[src/rtl/edp_diag_pkg.sv]
// Shared types and constants for the EBOX data-path diagnostic sequencer.
package edp_diag_pkg;

    typedef enum logic {
        DIAG_READ    = 1'b0,
        DIAG_LOAD_AR = 1'b1
    } diagOp_t;

    typedef enum logic [2:0] {
        IDLE,
        REQ,
        SETTLE,
        CAPT,
        LOAD,
        RESP
    } seqState_t;

    localparam logic [2:0] SEL_AR  = 3'd0;
    localparam logic [2:0] SEL_BR  = 3'd1;
    localparam logic [2:0] SEL_MQ  = 3'd2;
    localparam logic [2:0] SEL_FM  = 3'd3;
    localparam logic [2:0] SEL_BRX = 3'd4;
    localparam logic [2:0] SEL_ARX = 3'd5;
    localparam logic [2:0] SEL_ADX = 3'd6;
    localparam logic [2:0] SEL_AD  = 3'd7;

endpackage

[src/rtl/edp_diag_seq_if.sv]
// Host command/response, EBUS and DIAG/override signals of the diagnostic sequencer.
interface edp_diag_seq_if;

    logic        cmdValid;
    logic        cmdReady;
    logic        cmdOp;
    logic [2:0]  cmdSel;
    logic [0:35] cmdData;
    logic        rspValid;
    logic        rspReady;
    logic [0:35] rspData;
    logic        rspErr;
    logic        rspPar;
    logic        ebusReq;
    logic        ebusGrant;
    logic [0:35] ebusData;
    logic        diagRead12x;
    logic [2:0]  diagSel;
    logic        overrideAR;
    logic [0:35] arValue;

    modport master (
        input  cmdValid, cmdOp, cmdSel, cmdData, rspReady, ebusGrant, ebusData,
        output cmdReady, rspValid, rspData, rspErr, rspPar, ebusReq,
               diagRead12x, diagSel, overrideAR, arValue
    );

    modport slave (
        output cmdValid, cmdOp, cmdSel, cmdData, rspReady, ebusGrant, ebusData,
        input  cmdReady, rspValid, rspData, rspErr, rspPar, ebusReq,
               diagRead12x, diagSel, overrideAR, arValue
    );

endinterface

[src/rtl/edp_diag_timer.sv]
// Saturating up-counter with clear; done flags when the count equals the terminal value.
module edp_diag_timer #(
    parameter int unsigned TW = 7
) (
    input  logic          clk,
    input  logic          resetN,
    input  logic          clr,
    input  logic          en,
    input  logic [TW-1:0] term,
    output logic          done
);

    logic [TW-1:0] cnt_q, cnt_d;

    always_comb begin
        cnt_d = cnt_q;
        if (clr) begin
            cnt_d = '0;
        end else if (en && (cnt_q != '1)) begin
            cnt_d = cnt_q + 1'b1;
        end
    end

    always_ff @(posedge clk) begin
        if (!resetN) begin
            cnt_q <= '0;
        end else begin
            cnt_q <= cnt_d;
        end
    end

    assign done = (cnt_q == term);

endmodule

[src/rtl/edp_diag_seq.sv]
// Host-side diagnostic sequencer: EBUS register reads via DIAG 12x and one-cycle AR loads.
module edp_diag_seq
    import edp_diag_pkg::*;
#(
    parameter int unsigned SETTLE_CYC = 4,
    parameter int unsigned GRANT_TMO  = 64
) (
    input  logic           clk,
    input  logic           resetN,
    edp_diag_seq_if.master bus
);

    localparam int unsigned MAX_CYC = (SETTLE_CYC > GRANT_TMO) ? SETTLE_CYC : GRANT_TMO;
    localparam int unsigned TW      = $clog2(MAX_CYC) + 1;
    localparam logic [TW-1:0] SETTLE_TERM = TW'(SETTLE_CYC - 1);
    localparam logic [TW-1:0] GRANT_TERM  = TW'(GRANT_TMO - 1);

    seqState_t     state_q, state_d;
    logic [2:0]    sel_q, sel_d;
    logic [0:35]   data_q, data_d;
    logic [0:35]   rsp_data_q, rsp_data_d;
    logic          rsp_err_q, rsp_err_d;
    logic          tmr_clr, tmr_en, tmr_done;
    logic [TW-1:0] tmr_term;

    edp_diag_timer #(.TW(TW)) u_timer (
        .clk    (clk),
        .resetN (resetN),
        .clr    (tmr_clr),
        .en     (tmr_en),
        .term   (tmr_term),
        .done   (tmr_done)
    );

    always_comb begin
        state_d    = state_q;
        sel_d      = sel_q;
        data_d     = data_q;
        rsp_data_d = rsp_data_q;
        rsp_err_d  = rsp_err_q;
        tmr_clr    = 1'b0;
        tmr_en     = 1'b0;
        tmr_term   = GRANT_TERM;
        case (state_q)
            IDLE: begin
                if (bus.cmdValid) begin
                    sel_d   = bus.cmdSel;
                    data_d  = bus.cmdData;
                    tmr_clr = 1'b1;
                    state_d = (diagOp_t'(bus.cmdOp) == DIAG_LOAD_AR) ? LOAD : REQ;
                end
            end
            REQ: begin
                tmr_en = 1'b1;
                if (bus.ebusGrant) begin
                    tmr_clr = 1'b1;
                    state_d = SETTLE;
                end else if (tmr_done) begin
                    rsp_data_d = '0;
                    rsp_err_d  = 1'b1;
                    state_d    = RESP;
                end
            end
            // Grant is not re-checked here: once granted the bus stays ours until capture.
            SETTLE: begin
                tmr_en   = 1'b1;
                tmr_term = SETTLE_TERM;
                if (tmr_done) begin
                    state_d = CAPT;
                end
            end
            CAPT: begin
                rsp_data_d = bus.ebusData;
                rsp_err_d  = 1'b0;
                state_d    = RESP;
            end
            LOAD: begin
                rsp_data_d = '0;
                rsp_err_d  = 1'b0;
                state_d    = RESP;
            end
            RESP: begin
                if (bus.rspReady) begin
                    rsp_data_d = '0;
                    rsp_err_d  = 1'b0;
                    state_d    = IDLE;
                end
            end
            default: state_d = IDLE;
        endcase
    end

    always_ff @(posedge clk) begin
        if (!resetN) begin
            state_q    <= IDLE;
            sel_q      <= '0;
            data_q     <= '0;
            rsp_data_q <= '0;
            rsp_err_q  <= 1'b0;
        end else begin
            state_q    <= state_d;
            sel_q      <= sel_d;
            data_q     <= data_d;
            rsp_data_q <= rsp_data_d;
            rsp_err_q  <= rsp_err_d;
        end
    end

    assign bus.cmdReady    = (state_q == IDLE);
    assign bus.rspValid    = (state_q == RESP);
    assign bus.rspData     = rsp_data_q;
    assign bus.rspErr      = rsp_err_q;
    assign bus.rspPar      = ^rsp_data_q;
    assign bus.ebusReq     = (state_q == REQ) || (state_q == SETTLE) || (state_q == CAPT);
    assign bus.diagRead12x = (state_q == SETTLE) || (state_q == CAPT);
    assign bus.diagSel     = bus.diagRead12x ? sel_q : SEL_AR;
    assign bus.overrideAR  = (state_q == LOAD);
    assign bus.arValue     = (state_q == LOAD) ? data_q : '0;

endmodule

[src/flat_wrapper.sv]
// flat-port wrapper written by rule: the top's interface ports become plain ports
module edp_diag_seq_flat import edp_diag_pkg::*;
#(
    parameter int unsigned SETTLE_CYC = 4,
    parameter int unsigned GRANT_TMO  = 64
)
  (clk, resetN, bus_cmdValid, bus_cmdOp, bus_cmdSel, bus_cmdData, bus_rspReady, bus_ebusGrant, bus_ebusData, bus_cmdReady, bus_rspValid, bus_rspData, bus_rspErr, bus_rspPar, bus_ebusReq, bus_diagRead12x, bus_diagSel, bus_overrideAR, bus_arValue);
  edp_diag_seq_if bus_i ();
  input  logic clk;
  input  logic resetN;
  input wire logic [$bits(bus_i.cmdValid)-1:0] bus_cmdValid;
  input wire logic [$bits(bus_i.cmdOp)-1:0] bus_cmdOp;
  input wire logic [$bits(bus_i.cmdSel)-1:0] bus_cmdSel;
  input wire logic [$bits(bus_i.cmdData)-1:0] bus_cmdData;
  input wire logic [$bits(bus_i.rspReady)-1:0] bus_rspReady;
  input wire logic [$bits(bus_i.ebusGrant)-1:0] bus_ebusGrant;
  input wire logic [$bits(bus_i.ebusData)-1:0] bus_ebusData;
  output wire logic [$bits(bus_i.cmdReady)-1:0] bus_cmdReady;
  output wire logic [$bits(bus_i.rspValid)-1:0] bus_rspValid;
  output wire logic [$bits(bus_i.rspData)-1:0] bus_rspData;
  output wire logic [$bits(bus_i.rspErr)-1:0] bus_rspErr;
  output wire logic [$bits(bus_i.rspPar)-1:0] bus_rspPar;
  output wire logic [$bits(bus_i.ebusReq)-1:0] bus_ebusReq;
  output wire logic [$bits(bus_i.diagRead12x)-1:0] bus_diagRead12x;
  output wire logic [$bits(bus_i.diagSel)-1:0] bus_diagSel;
  output wire logic [$bits(bus_i.overrideAR)-1:0] bus_overrideAR;
  output wire logic [$bits(bus_i.arValue)-1:0] bus_arValue;
  assign bus_i.cmdValid = bus_cmdValid;
  assign bus_i.cmdOp = bus_cmdOp;
  assign bus_i.cmdSel = bus_cmdSel;
  assign bus_i.cmdData = bus_cmdData;
  assign bus_i.rspReady = bus_rspReady;
  assign bus_i.ebusGrant = bus_ebusGrant;
  assign bus_i.ebusData = bus_ebusData;
  assign bus_cmdReady = bus_i.cmdReady;
  assign bus_rspValid = bus_i.rspValid;
  assign bus_rspData = bus_i.rspData;
  assign bus_rspErr = bus_i.rspErr;
  assign bus_rspPar = bus_i.rspPar;
  assign bus_ebusReq = bus_i.ebusReq;
  assign bus_diagRead12x = bus_i.diagRead12x;
  assign bus_diagSel = bus_i.diagSel;
  assign bus_overrideAR = bus_i.overrideAR;
  assign bus_arValue = bus_i.arValue;
  edp_diag_seq #(.SETTLE_CYC(SETTLE_CYC), .GRANT_TMO(GRANT_TMO)) u_core (.clk(clk), .resetN(resetN), .bus(bus_i));
endmodule
[config.mk]
export PLATFORM = ihp-sg13g2
export DESIGN_NAME = edp_diag_seq_flat
export DESIGN_NICKNAME = d
export VERILOG_FILES = /design/src/rtl/edp_diag_pkg.sv /design/src/rtl/edp_diag_seq_if.sv /design/src/rtl/edp_diag_timer.sv /design/src/rtl/edp_diag_seq.sv /design/src/flat_wrapper.sv
export SDC_FILE = /design/constraint.sdc
export NUM_CORES = 1
export LEC_CHECK = 0
export BUFFER_PORTS_ARGS = -buffer_cell sg13g2_buf_4
export CAP_MARGIN = 20
export CORE_UTILIZATION = 56
export DETAILED_ROUTE_END_ITERATION = 10
export GPL_TIMING_DRIVEN = 0
export PLACE_DENSITY = 0.95
export SLEW_MARGIN = 0
export SYNTH_ARGS = -nofsm -noshare
export SYNTH_HDL_FRONTEND = slang
export SYNTH_SLANG_ARGS = --single-unit
[constraint.sdc]
create_clock -name clk -period 3.13 [get_ports clk]
set_clock_uncertainty 0.15 [all_clocks]
set_input_delay 0.626 -clock clk [delete_from_list [all_inputs] [get_ports clk]]
set_output_delay 0.626 -clock clk [all_outputs]
set_load 0.05 [all_outputs]
## Yosys cells after proc, flatten, opt, wreduce, memory -nomap -nowiden

Cells that the tools add are included.
W data, S select, Z words.

| storage, ports and cells | value |
|---|---|
| bits in read-only memories | 0 |
| output and inout bits | 82 |
| memories | 0 |
| bits of input ports | 81 |
| latch bits | 0 |
| logic and storage cells | 58 |
| memory bits (writable) | 0 |
| flip-flop bits (word level) | 86 |

| cells by class | value |
|---|---|
| shift-type cells | 0 |
| add/sub/neg operators | 1 |
| reduce and logical (&&, ||, !) cells | 15 |
| equality and inequality tests | 13 |
| bitwise gates (word level) | 1 |
| muxes and demuxes | 22 |
| div/mod/pow operators | 0 |
| multipliers | 0 |
| $lt $le $gt $ge | 0 |

Operator list:

| kind | count |
|---|---|
| $mux W36 | 4 |
| $pmux W36 S4 | 1 |
| $reduce_xor A36 Y1 | 1 |
| $mux W3 | 7 |
| $pmux W3 S5 | 1 |
| $reduce_and A4 Y1 | 3 |
| $add A7 B1 Y7 const B | 1 |
| $eq A7 B7 Y1 | 1 |
| $ne A7 B7 Y1 const B | 1 |
| $eq A3 B2 Y1 const B | 2 |
| $eq A3 B3 Y1 const B | 2 |
| $mux W1 | 6 |
| $mux W6 | 1 |
| $ne A2 B2 Y1 const B | 3 |
| $reduce_or A2 Y1 | 3 |
| $ne A2 B1 Y1 const B | 2 |
| $reduce_bool A4 Y1 | 1 |
| $eq A3 B1 Y1 const B | 1 |
| $logic_not A3 Y1 | 1 |
| $logic_or A1 B1 Y1 | 3 |
| $ne A3 B2 Y1 const B | 1 |
| $pmux W1 S3 | 1 |
| $reduce_bool A3 Y1 | 1 |
| $pmux W1 S2 | 1 |
| 3 further kinds | 3 |

## Logic depth before layout (Yosys ltp)

Gate-level depths: netlist of the first run.

| depth | value |
|---|---|
| depth in word-level cells | 6 |
| gate-level depth with buffers | 9 |
| mapped depth without buffers | 6 |

## Hierarchy

A second synthesis of the first run with hierarchy kept.

| second synthesis, totals | value |
|---|---|
| cell total of the unflattened synthesis | 433 |
| area, all modules | 8,041.8 um^2 |

Modules (own cells, without submodules):

| module | area an instance (um^2) | instances | cells each | sequential area each (um^2) |
|---|---|---|---|---|
| edp_diag_seq | 7,225.3 | 1 | 383 | 3,870.1 |
| edp_diag_timer | 816.5 | 1 | 50 | 342.9 |

## Worst setup path after synthesis of the first run

OpenSTA, ideal clock, no wires.

| path | value |
|---|---|
| kind | register -> output |
| start | register u_core.rsp_data_q (netlist bit u_core.bus.rspData[27]) |
| end | output bus_rspPar |
| cell stages (with the launch flop) | 7 |
| arrival time | 1.311 ns |
| slack | 1.043 ns |
| data required time | 2.354 ns |
| path buffers | 0 |
| path through | dfrbpq_1 > xor2_1 > xnor2_1 > xnor2_1 > xnor2_1 > xnor2_1 > xnor2_1 |

| between the ends | value |
|---|---|
| longest elaborated chain between the ends | 1 |

Ends and longest elaborated chain:

| element | RTL line | source |
|---|---|---|
| start, declared | edp_diag_seq.sv:21 | `logic [0:35] rsp_data_q, rsp_data_d;` |
| start signal, assigned | edp_diag_seq.sv:104 | `rsp_data_q <= rsp_data_d;` |
| $reduce_xor A36 Y1 | edp_diag_seq.sv:113 | `assign bus.rspPar = ^rsp_data_q;` |
| end, declared | flat_wrapper.sv:22 | `output wire logic [$bits(bus_i.rspPar)-1:0] bus_rspPar;` |

No other way between the ends.

## Worst setup path after layout of the first run

| path | value |
|---|---|
| start | register u_core.state_q[0] |
| end | output bus_arValue[14] |

| between the ends | value |
|---|---|
| longest elaborated chain between the ends | 2 |

Ends and longest elaborated chain:

| element | RTL line | source |
|---|---|---|
| start, declared | edp_diag_seq.sv:18 | `seqState_t state_q, state_d;` |
| start signal, assigned | edp_diag_seq.sv:101 | `state_q <= state_d;` |
| $eq A3 B3 Y1 | edp_diag_seq.sv:118 | `assign bus.arValue = (state_q == LOAD) ? data_q : '0;` |
| $mux W36 | edp_diag_seq.sv:118 |  |
| end, declared | flat_wrapper.sv:27 | `output wire logic [$bits(bus_i.arValue)-1:0] bus_arValue;` |

No other way between the ends.

==> run_results.csv, run 1 <==
group,metric,value,unit
die,taps,0,
worst_setup_path,crit_buf_inv,7,
die,top_level_ports,163,
synthesis,synth-seq-area-share,52.2,%
synthesis,synth_warnings,1,
synthesis,synth_area_leaders,"dfrbpq_1 52%, xnor2_1 6.1%, a22oi_1 5.1%",
cts,postCtsSetupBuffers,0,
detailed_routing,final_antenna_net_count,0,
power_and_ir_drop,p_leak,0.259,uW
worst_setup_path,slowest_stage,"dfrbpq_1",
die,fp.dieW,155,um
global_route,grt_pass1_vias,4294,
cts,ctsHtreeMaxLevel,4,
synthesis,synth_top_area_share,52.2,%
detailed_routing,firstDrtPassIters,4,
worst_setup_path,crit_family,"buffers and inverters",
worst_hold_path,min_from,"u_core.data_q[7]",
global_route,track_usage,11.4,%
worst_setup_path,cp_common_cell,"buf_1",
cts,cts_hold_buf,0,
detailed_routing,drc,0,
synthesis,synthFlopType,"dfrbpq_1",
sta,period_minus_slack,2.47,ns
worst_setup_path,start_kind,"register",
die,dieArea,24000,um^2
layout,fin_util,83.7,%
placed_design,gp_congestion,0.574,
die,initial_utilization,57.6,%
sta,finalHoldViolCount,0,
sta,setup_violations,0,
cts,cts_inserted_buffers,17,
power_and_ir_drop,power.share.switching,26.7,%
detailed_routing,drtIter0Drc,312,
sta,tns,0,ns
detailed_routing,via_count,4207,
synthesis,synth_area_leader_cell,"dfrbpq_1",
synthesis,syn_inst,468,
worst_hold_path,whs_endpoint,"u_core.data_q[7]",
power_and_ir_drop,switchingPower,915,uW
run_status,status,"finished with violations",
worst_setup_path,cp.required,2.35,ns
synthesis,synth.distinct_cells,31,
sta,maxSlewHeadroom,86.6,%
worst_setup_path,endpoint_kind,"output port",
worst_setup_path,reg2reg_from,"u_core.state_q[0]",
worst_setup_path,worstPathArrival,1.70,ns
sta,setup_ws,0.657,ns
placed_design,place_ws,0.901,ns
worst_hold_path,hold_depth,2,
layout,final_area,11700,um^2
power_and_ir_drop,vdd_ir_drop_max,3080,uV
sta,drv_fanout,1,
power_and_ir_drop,p_int,2510,uW
worst_hold_path,min_path_type,"reg2reg",
synthesis,synth_seq_cells,86,
power_and_ir_drop,p_clk_share,20.2,%
worst_setup_path,reg2regPathDepth,11,
cts,root_buffer,"buf_4",
synthesis,avgSynthCellArea,17.2,um^2
run_status,violations,"fanout limit",
sta,hold_ws,0.145,ns
sta,fin_crit_sh,79.0,%
placed_design,hpwl,16600,um
layout,finalNetCount,849,
sta,slew_viol_final,0,
sta,rsz0062_at_grt,"no",
cts,clkTransAtPathRegs,0.04,ns
worst_setup_path,r2r_slack,1.18,ns
layout,area_growth,45.3,%
cts,cts_tree,"done",
cts,clock_sinks,86,
die,num_rows,31,
cts,clk_latency,0.33,ns
global_route,grt_pass1_wl,30500,um
cts,clockBufferDepth,2,
placed_design,port_buffers,161,
detailed_routing,viasPerCell,5.42,
layout,multi_input_area,3200,um^2
worst_setup_path,max_stage_delay,0.21,ns
power_and_ir_drop,combPwrFrac,29.5,%
die,fp.dieH,155,um
worst_setup_path,cp_cell_sequence,"buf_16 > buf_1 > nor2_1 > buf_2 > buf_1 > buf_2 > buf_1 > and2_1 > buf_4",
layout,n_antenna_cell,0,
synthesis,syn_area,8070,um^2
cts,post_cts_resized,0,
worst_setup_path,reg2reg_to,"u_core.bus.rspData[18]",
detailed_routing,wl,20200,um
detailed_routing,wl_per_cell,26.0,um
global_route,antenna_found_initial,0,
power_and_ir_drop,power.density,292,nW/um^2
layout,regArea,4210,um^2
layout,fillers,479,
die,core,14000,um^2
layout,drive_gt1_share,27.1,%
global_route,gr-total-overflow,0,
power_and_ir_drop,seqPwrFrac,50.2,%
sta,tightest_slew,0.337,ns
worst_setup_path,criticalPathCategory,"reg2out",
job,maxCapViolations,0,
placed_design,placed_cell_area,11300,um^2
sta,max_freq,0.404,GHz
global_route,grt_max_degree,17,
worst_setup_path,crit_fanout,8,
## worst min-delay path, delay by kind of cell (launching register included)
family	cells	cell delay, ns
flops	1	0.18
compound gates	1	0.05
simple gates	1	0.03
## cell usage after synthesis, drive strengths merged (3+ instances only)
library cell / number
nand2b: 3
xnor2: 34
buf: 41
a22oi: 38
xor2: 5
dfrbpq: 86
o21ai: 5
nand2: 46
and2: 43
and4: 3
nor2b: 4
nor2: 54
nand3: 41
a21oi: 45
inv: 4
nor3: 7
## worst max-delay path by stage
stage	slack, ns	cells past startpoint	start	end
6_report	0.66	9	u_core.state_q[0]	bus_arValue[14]
5_1_grt	0.54	9	u_core.state_q[0]	bus_arValue[9]
4_1_cts	0.63	9	u_core.state_q[0]	bus_arValue[14]
3_5_place_dp	0.90	11	bus_rspReady	u_core.bus.rspData[18]
3_3_place_gp	1.28	7	u_core.bus.rspData[3]	bus_rspPar
2_1_floorplan	1.04	6	u_core.bus.rspData[27]	bus_rspPar
## layout by cell type (no fill, tap or decap), drive strengths merged
master / count
buf: 254
dfrbpq: 86
tiehi: 86
nor2: 54
nand2: 46
a21oi: 45
and2: 43
nand3: 41
a22oi: 38
xnor2: 34
inv: 14
nor3: 7
xor2: 5
o21ai: 5
nor2b: 4
nand2b: 3
and4: 3
a21o: 2
or2: 2
nor4: 1
or4: 1
nand3b: 1
and3: 1
## per-layer routing
metal   wire length (um)  share of wire [%]  GRT usage [%]
Metal3              7770                 38           15.3
Metal5                 0                  0              0
Metal4              1450                7.2           1.10
Metal2             11000                 54           31.4
## kinds of logic after synthesis
logic type | share of synthesized area [%]
buffers and inverters | 8.03
other | 0.0899
and+or+nand+nor | 21.6
AOI/OAI and AO/OA | 11.0
xor gates and xnor gates | 7.01
DFF | 52.2
## stage by stage
step / std cells / total power, uW
6_report: 776 / 3420
5_1_grt: 776 / 3560
4_1_cts: 776 / 3430
3_5_place_dp: 749 / 2740
3_3_place_gp: 714 / 2640
2_1_floorplan: 553 / 2390
## flip-flops by register name (all words and copies together), names as in the netlist
| signal | flops |
|---|---|
| u_core.bus.rspData | 36 |
| u_core.bus.rspErr | 1 |
| u_core.data_q | 36 |
| u_core.sel_q | 3 |
| u_core.state_q | 3 |
| u_core.u_timer.cnt_q | 7 |
## power groups by stage
stage | Clock (uW) | Combinational [uW] | Sequential, uW
floorplan | 0 | 637 | 1750
global placement | 0 | 918 | 1730
detailed placement | 0 | 1000 | 1730
CTS | 701 | 1010 | 1720
global route | 745 | 1090 | 1730
finish | 692 | 1010 | 1720
## cell type report
class                      count  share of cell area, %
sequential                    86                   35.9
multi-input combinational    336                   27.3
clock inverter                10                  0.464
clock buffer                  17                   3.34
tie                           86                   5.32
buffer                        41                   5.32
inverter                       4                  0.201
timing repair buffer         196                   22.1
No activity file was read; power rests on OpenSTA's default activity.
==> run 2, diff against run 1 <==
CORE_UTILIZATION = 52   (was 56)
PLACE_DENSITY = 0.93   (was 0.95)
clock period = 2.6 ns   (was 3.13 ns; I/O delays follow)
==> run 2 against run 1 <==
Net effect:
- the run still ends with fanout limit unresolved
- cell count unchanged
- total power up 20%
- combinational power up 21%
- design area unchanged
- die area up 5.9%
- first-iteration DRC count down 1.6%
- sequential share of layout area unchanged
- count of clock-buffer cells in the layout unchanged
- critical endpoint is now bus_arValue[15]
- largest power group unchanged
==> run_results.csv, run 2 (synthesis results as in run 1) <==
group,metric,value,unit
die,dieArea,25500,um^2
die,top_level_ports,163,
cts,root_buffer,"buf_4",
worst_setup_path,crit_fanout,8,
sta,hold_ws,0.150,ns
sta,max_freq,0.414,GHz
detailed_routing,firstDrtPassIters,4,
sta,period_minus_slack,2.41,ns
cts,clk_latency,0.33,ns
detailed_routing,final_antenna_net_count,0,
worst_setup_path,endpoint_kind,"output port",
layout,drive_gt1_share,27.1,%
die,fp.dieW,160,um
cts,clockBufferDepth,2,
placed_design,placed_cell_area,11300,um^2
layout,final_area,11700,um^2
worst_setup_path,criticalPathCategory,"reg2out",
worst_hold_path,min_path_type,"reg2reg",
detailed_routing,via_count,4206,
detailed_routing,viasPerCell,5.42,
worst_hold_path,min_from,"u_core.data_q[27]",
detailed_routing,wl_metal4,472,um
layout,fin_util,78.0,%
detailed_routing,metal2_length,11200,um
worst_setup_path,worstPathArrival,1.74,ns
global_route,gr-total-overflow,0,
cts,clkTransAtPathRegs,0.04,ns
layout,fillers,592,
worst_setup_path,startpoint,"u_core.state_q[0]",
sta,rsz0062_at_grt,"no",
detailed_routing,route.metal3.wl,8170,um
layout,mostFrequentLayoutCell,"buf_4",
global_route,track_usage,10.7,%
worst_setup_path,reg2reg_from,"u_core.state_q[0]",
sta,maxSlewHeadroom,86.5,%
layout,area_growth,45.3,%
detailed_routing,wl,19900,um
die,initial_utilization,53.7,%
die,core,15000,um^2
sta,setup_violations,0,
run_status,violations,"fanout limit",
global_route,grt_pass1_wl,31000,um
cts,post_cts_resized,0,
cts,ctsHtreeMaxLevel,4,
layout,final_cells,776,
sta,tightest_slew,0.340,ns
global_route,antenna_found_initial,0,
layout,layout_common_cells,"169 x buf_4, 86 x dfrbpq_1, 86 x tiehi",
run_status,status,"finished with violations",
layout,finalNetCount,849,
sta,fin_crit_sh,92.9,%
cts,cts_hold_buf,0,
die,fp.dieH,160,um
worst_setup_path,start_kind,"register",
global_route,grt_max_degree,17,
layout,multi_input_area,3200,um^2
placed_design,place_inst,749,
sta,tns,0,ns
die,taps,0,
job,maxCapViolations,0,
layout,n_antenna_cell,0,
placed_design,port_buffers,161,
sta,drv_fanout,1,
detailed_routing,drtIter0Drc,307,
cts,postCtsSetupBuffers,0,
placed_design,hpwl,16400,um
detailed_routing,drc,0,
placed_design,gp_congestion,0.571,
layout,regArea,4210,um^2
worst_setup_path,cp.required,1.93,ns
cts,cts_tree,"done",
cts,clock_sinks,86,
die,num_rows,32,
sta,finalHoldViolCount,0,
global_route,grt_pass1_vias,4329,
sta,slew_viol_final,0,
power_and_ir_drop,p_leak,0.313,uW
power_and_ir_drop,power.density,351,nW/um^2
cts,cts_inserted_buffers,17,
detailed_routing,wl_per_cell,25.6,um
power_and_ir_drop,vdd_ir_drop_max,6850,uV
==> run 2: cell counts in the layout (fill, tap and decap cells not counted) <==
Identical to the previous run, type by type.
==> run 2: final timing paths <==
path	endpoint	slack, ns	depth (start not counted)
worst max-delay path	bus_arValue[15]	0.19	9
worst min-delay path	u_core.data_q[27]	0.15	2
worst max register to register	u_core.bus.rspData[22]	0.57	12
worst min register to register	u_core.data_q[27]	0.15	2
==> run 2: cell type report <==
| type | instances | share of cell area [%] |
|---|---|---|
| flip-flops and latches | 86 | 35.9 |
| multi-input cells | 336 | 27.3 |
| repair buffers | 196 | 22.1 |
| plain buffers | 41 | 5.32 |
| tie cells | 86 | 5.32 |
| clock buffers | 17 | 3.34 |
| clock inverters | 10 | 0.464 |
| inverters | 4 | 0.201 |
==> run 2: layer usage <==
layer   vias to the layer above  share of wire, %  track usage [%]
Metal3                      113                41             15.5
Metal4                        0               2.4                0
Metal5                        -                 0                0
Metal2                     1925                57             29.0
Metal1                     2168                 -                -
==> run 2: power breakdown <==
| group | switching [uW] | total, uW | internal, uW |
|---|---|---|---|
| Sequential | 63.9 | 2070 | 2000 |
| Combinational | 683 | 1220 | 537 |
| Clock | 353 | 828 | 475 |
| Total | 1100 | 4120 | 3020 |
==> run 2: critical path, cell delays in order, from the launching register on <==
cell and delay [ns]:
dfrbpq_1 0.21, buf_16 0.09, buf_1 0.15, nor2_1 0.10
buf_2 0.10, buf_1 0.17, buf_2 0.14, buf_1 0.16
and2_1 0.14, buf_4 0.13
==> run 2: through the flow <==
stage / setup slack, ns / power (uW)
floorplan: 0.619 / 2870
global placement: 0.835 / 3180
detailed placement: 0.520 / 3290
CTS: 0.163 / 4120
global route: 0.0147 / 4270
finish: 0.186 / 4120
==> run 3, diff against run 2 <==
--- a/config.mk
+++ b/config.mk
@@ -6,4 +6,5 @@
 export NUM_CORES = 1
 export LEC_CHECK = 0
+export ABC_AREA = 1
 export BUFFER_PORTS_ARGS = -buffer_cell sg13g2_buf_4
 export CAP_MARGIN = 20
@@ -12,4 +13,5 @@
 export GPL_TIMING_DRIVEN = 0
 export PLACE_DENSITY = 0.93
+export SETUP_SLACK_MARGIN = 0.15
 export SLEW_MARGIN = 0
 export SYNTH_ARGS = -nofsm -noshare
--- a/constraint.sdc
+++ b/constraint.sdc
@@ -3,3 +3,3 @@
 set_input_delay 0.52 -clock clk [delete_from_list [all_inputs] [get_ports clk]]
 set_output_delay 0.52 -clock clk [all_outputs]
-set_load 0.05 [all_outputs]
+set_load 0.02 [all_outputs]
==> run 3 against run 2 <==
Net effect:
- the run still ends with fanout limit unresolved
- synthesized area rose by 2.7%
- utilization fell by 2.2 points
- sequential power rose by 4%
- clock power barely moved
- critical endpoint is now bus_arValue[12]
- highest routed layer is now Metal5
==> run_results.csv, run 3 <==
group,metric,value,unit
detailed_routing,viasPerCell,5.09,
cts,clock_sinks,86,
power_and_ir_drop,combPwrFrac,28.9,%
cts,cts_hold_buf,0,
die,fp.dieH,161,um
worst_setup_path,worstPathArrival,1.55,ns
sta,slew_viol_final,0,
power_and_ir_drop,vdd_ir_drop_max,5270,uV
synthesis,synthFlopType,"dfrbpq_1",
layout,final_cells,821,
worst_setup_path,endpoint_kind,"output port",
synthesis,yosysMostFrequentCell,"dfrbpq_1",
worst_setup_path,cp.required,1.93,ns
die,top_level_ports,163,
worst_setup_path,start_kind,"register",
worst_setup_path,cp_cell_sequence,"inv_8 > nor3_2 > inv_1 > buf_1 > buf_1 > buf_1 > nor2_1 > buf_4",
power_and_ir_drop,power.density,353,nW/um^2
run_status,status,"finished with violations",
sta,tightest_slew,0.313,ns
global_route,grt_pass1_wl,29700,um
detailed_routing,wl_per_cell,23.8,um
sta,tns,0,ns
worst_hold_path,min_path_type,"reg2reg",
power_and_ir_drop,p_int,3080,uW
placed_design,gp_congestion,0.590,
global_route,track_usage,10.2,%
cts,cts_inserted_buffers,17,
detailed_routing,drtIter0Drc,233,
die,taps,0,
power_and_ir_drop,switchingPower,1110,uW
layout,finalNetCount,894,
cts,clkTransAtPathRegs,0.04,ns
cts,postCtsSetupBuffers,0,
die,fp.dieW,161,um
sta,max_freq,0.450,GHz
sta,fin_crit_sh,85.4,%
synthesis,synth_seq_cells,86,
cts,clk_latency,0.33,ns
worst_setup_path,crit_buf_inv,6,
cts,post_cts_resized,0,
job,maxCapViolations,0,
synthesis,synth_area_leaders,"dfrbpq_1 51%, nand2_1 6.1%, a21oi_1 5.7%",
die,initial_utilization,52.9,%
cts,clockBufferDepth,2,
die,dieArea,26000,um^2
worst_setup_path,slowest_stage,"dfrbpq_1",
synthesis,synth_warnings,1,
detailed_routing,via_count,4175,
worst_setup_path,crit_fanout,8,
sta,period_minus_slack,2.22,ns
power_and_ir_drop,seqPwrFrac,51.3,%
synthesis,avgSynthCellArea,15.9,um^2
detailed_routing,wl,19500,um
worst_setup_path,crit_family,"buffers and inverters",
placed_design,place_inst,794,
synthesis,synth_area_leader_cell,"dfrbpq_1",
global_route,antenna_found_initial,0,
detailed_routing,drc,0,
sta,rsz0062_at_grt,"no",
global_route,grt_pass1_vias,4317,
synthesis,syn_inst,520,
layout,n_antenna_cell,0,
sta,drv_fanout,1,
synthesis,synth.distinct_cells,25,
power_and_ir_drop,p_leak,0.338,uW
synthesis,syn_area,8290,um^2
global_route,gr-total-overflow,0,
worst_setup_path,cp_common_cell,"buf_1",
sta,setup_violations,0,
run_status,violations,"fanout limit",
power_and_ir_drop,power.share.switching,26.5,%
placed_design,hpwl,16300,um
layout,layout_common_cells,"162 x buf_4, 86 x dfrbpq_1, 86 x tiehi",
die,num_rows,33,
synthesis,synth_top_area_share,50.8,%
detailed_routing,firstDrtPassIters,4,
layout,drive_gt1_share,31.7,%
global_route,grt_max_degree,17,
synthesis,synth-seq-area-share,50.8,%
power_and_ir_drop,p_clk_share,19.7,%
synthesis,yosys-top-cells-count,"86 x dfrbpq_1, 70 x nand2_1, 57 x nor2_1",
cts,root_buffer,"buf_4",
placed_design,port_buffers,161,
layout,area_growth,43.5,%
die,core,15700,um^2
worst_setup_path,max_stage_delay,0.27,ns
layout,mostFrequentLayoutCell,"buf_4",
cts,cts_tree,"done",
worst_setup_path,criticalPathCategory,"reg2out",
sta,finalHoldViolCount,0,
detailed_routing,final_antenna_net_count,0,
sta,maxSlewHeadroom,87.5,%
cts,ctsHtreeMaxLevel,4,
-- run 3: cell types whose count changed in the layout (fill, tap and decap cells not counted), moves of 8 or more --
cell and delta:
o21ai_1 +39, xnor2_1 -9, nand3_1 -35, inv_1 +52
a21oi_2 +30, and2_1 -43, buf_2 -8, nand2_1 +24
nand2_2 +34, a22oi_1 -38
-- run 3: layout make-up --
type	count	area, um^2
buffer	29	363
clock buffer	17	392
clock inverter	10	54.4
fill	653	3790
inverter	57	325
multi-input combinational	347	3380
sequential	86	4210
tie	86	624
timing repair buffer	189	2540
-- run 3: worst reg2reg max path, stage delays in order (launching register included) --
cell and delay, ns:
dfrbpq_1 0.25, inv_8 0.05, nand2_2 0.11, nor2_2 0.09, buf_8 0.08, buf_1 0.18, nor2_2 0.07, a221oi_1 0.22
nand2_2 0.11, buf_8 0.09, buf_1 0.22, buf_16 0.14, buf_1 0.20, nand2_2 0.07, a21oi_2 0.06
-- run 3: cells by family (layout without fill, tap and decap cells) --
logic type,count (synthesis),after routing,share of synthesized area [%]
AND/OR/NAND/NOR,183,183,18.4
buffers and inverters,86,302,8.29
XOR/XNOR,37,37,6.48
flip-flops,86,86,50.8
AO/OA/AOI/OAI,127,127,15.9
other,1,86,0.0875
-- run 3: through the flow --
| step | area [um^2] | worst slack (ns) | hold WS (ns) | power (uW) | utilization [%] |
|---|---|---|---|---|---|
| final | 11900 | 0.379 | 0.141 | 4200 | 75.8 |
| after global routing | 11900 | 0.238 | 0.158 | 4390 | 75.8 |
| after CTS | 11900 | 0.365 | 0.144 | 4210 | 75.8 |
| after detailed placement | 11400 | 0.402 | 0.134 | 3370 | 73.0 |
| after global placement | 11200 | 0.820 | 0.129 | 3260 | 71.7 |
| after floorplan | 8910 | 0.925 | 0.119 | 2910 | - |
-- run 3: routing by layer --
layer   track usage, %  routed length, um  vias to the layer above
Metal3            14.8               8390                       95
Metal5               0                 19                        -
Metal1               -                  -                     2227
Metal2            27.2              10600                     1850
Metal4           0.262                532                        3
-- run 3: power by group through the flow --
| stage | Sequential, uW | Clock (uW) | Combinational, uW |
|---|---|---|---|
| 3_5_place_dp | 2170 | 0 | 1200 |
| 5_1_grt | 2170 | 901 | 1320 |
| 3_3_place_gp | 2160 | 0 | 1100 |
| 6_report | 2150 | 828 | 1210 |
| 2_1_floorplan | 2170 | 0 | 743 |
| 4_1_cts | 2150 | 846 | 1210 |
-- run 3: worst paths after layout --
path / to / slack [ns] / depth (start not counted) / start
setup / recovery: bus_arValue[12] / 0.38 / 8 / u_core.state_q[2]
hold / removal: u_core.sel_q[1] / 0.14 / 2 / u_core.sel_q[1]
setup reg to reg: u_core.bus.rspData[12] / 0.39 / 14 / u_core.state_q[2]
hold reg to reg: u_core.sel_q[1] / 0.14 / 2 / u_core.sel_q[1]
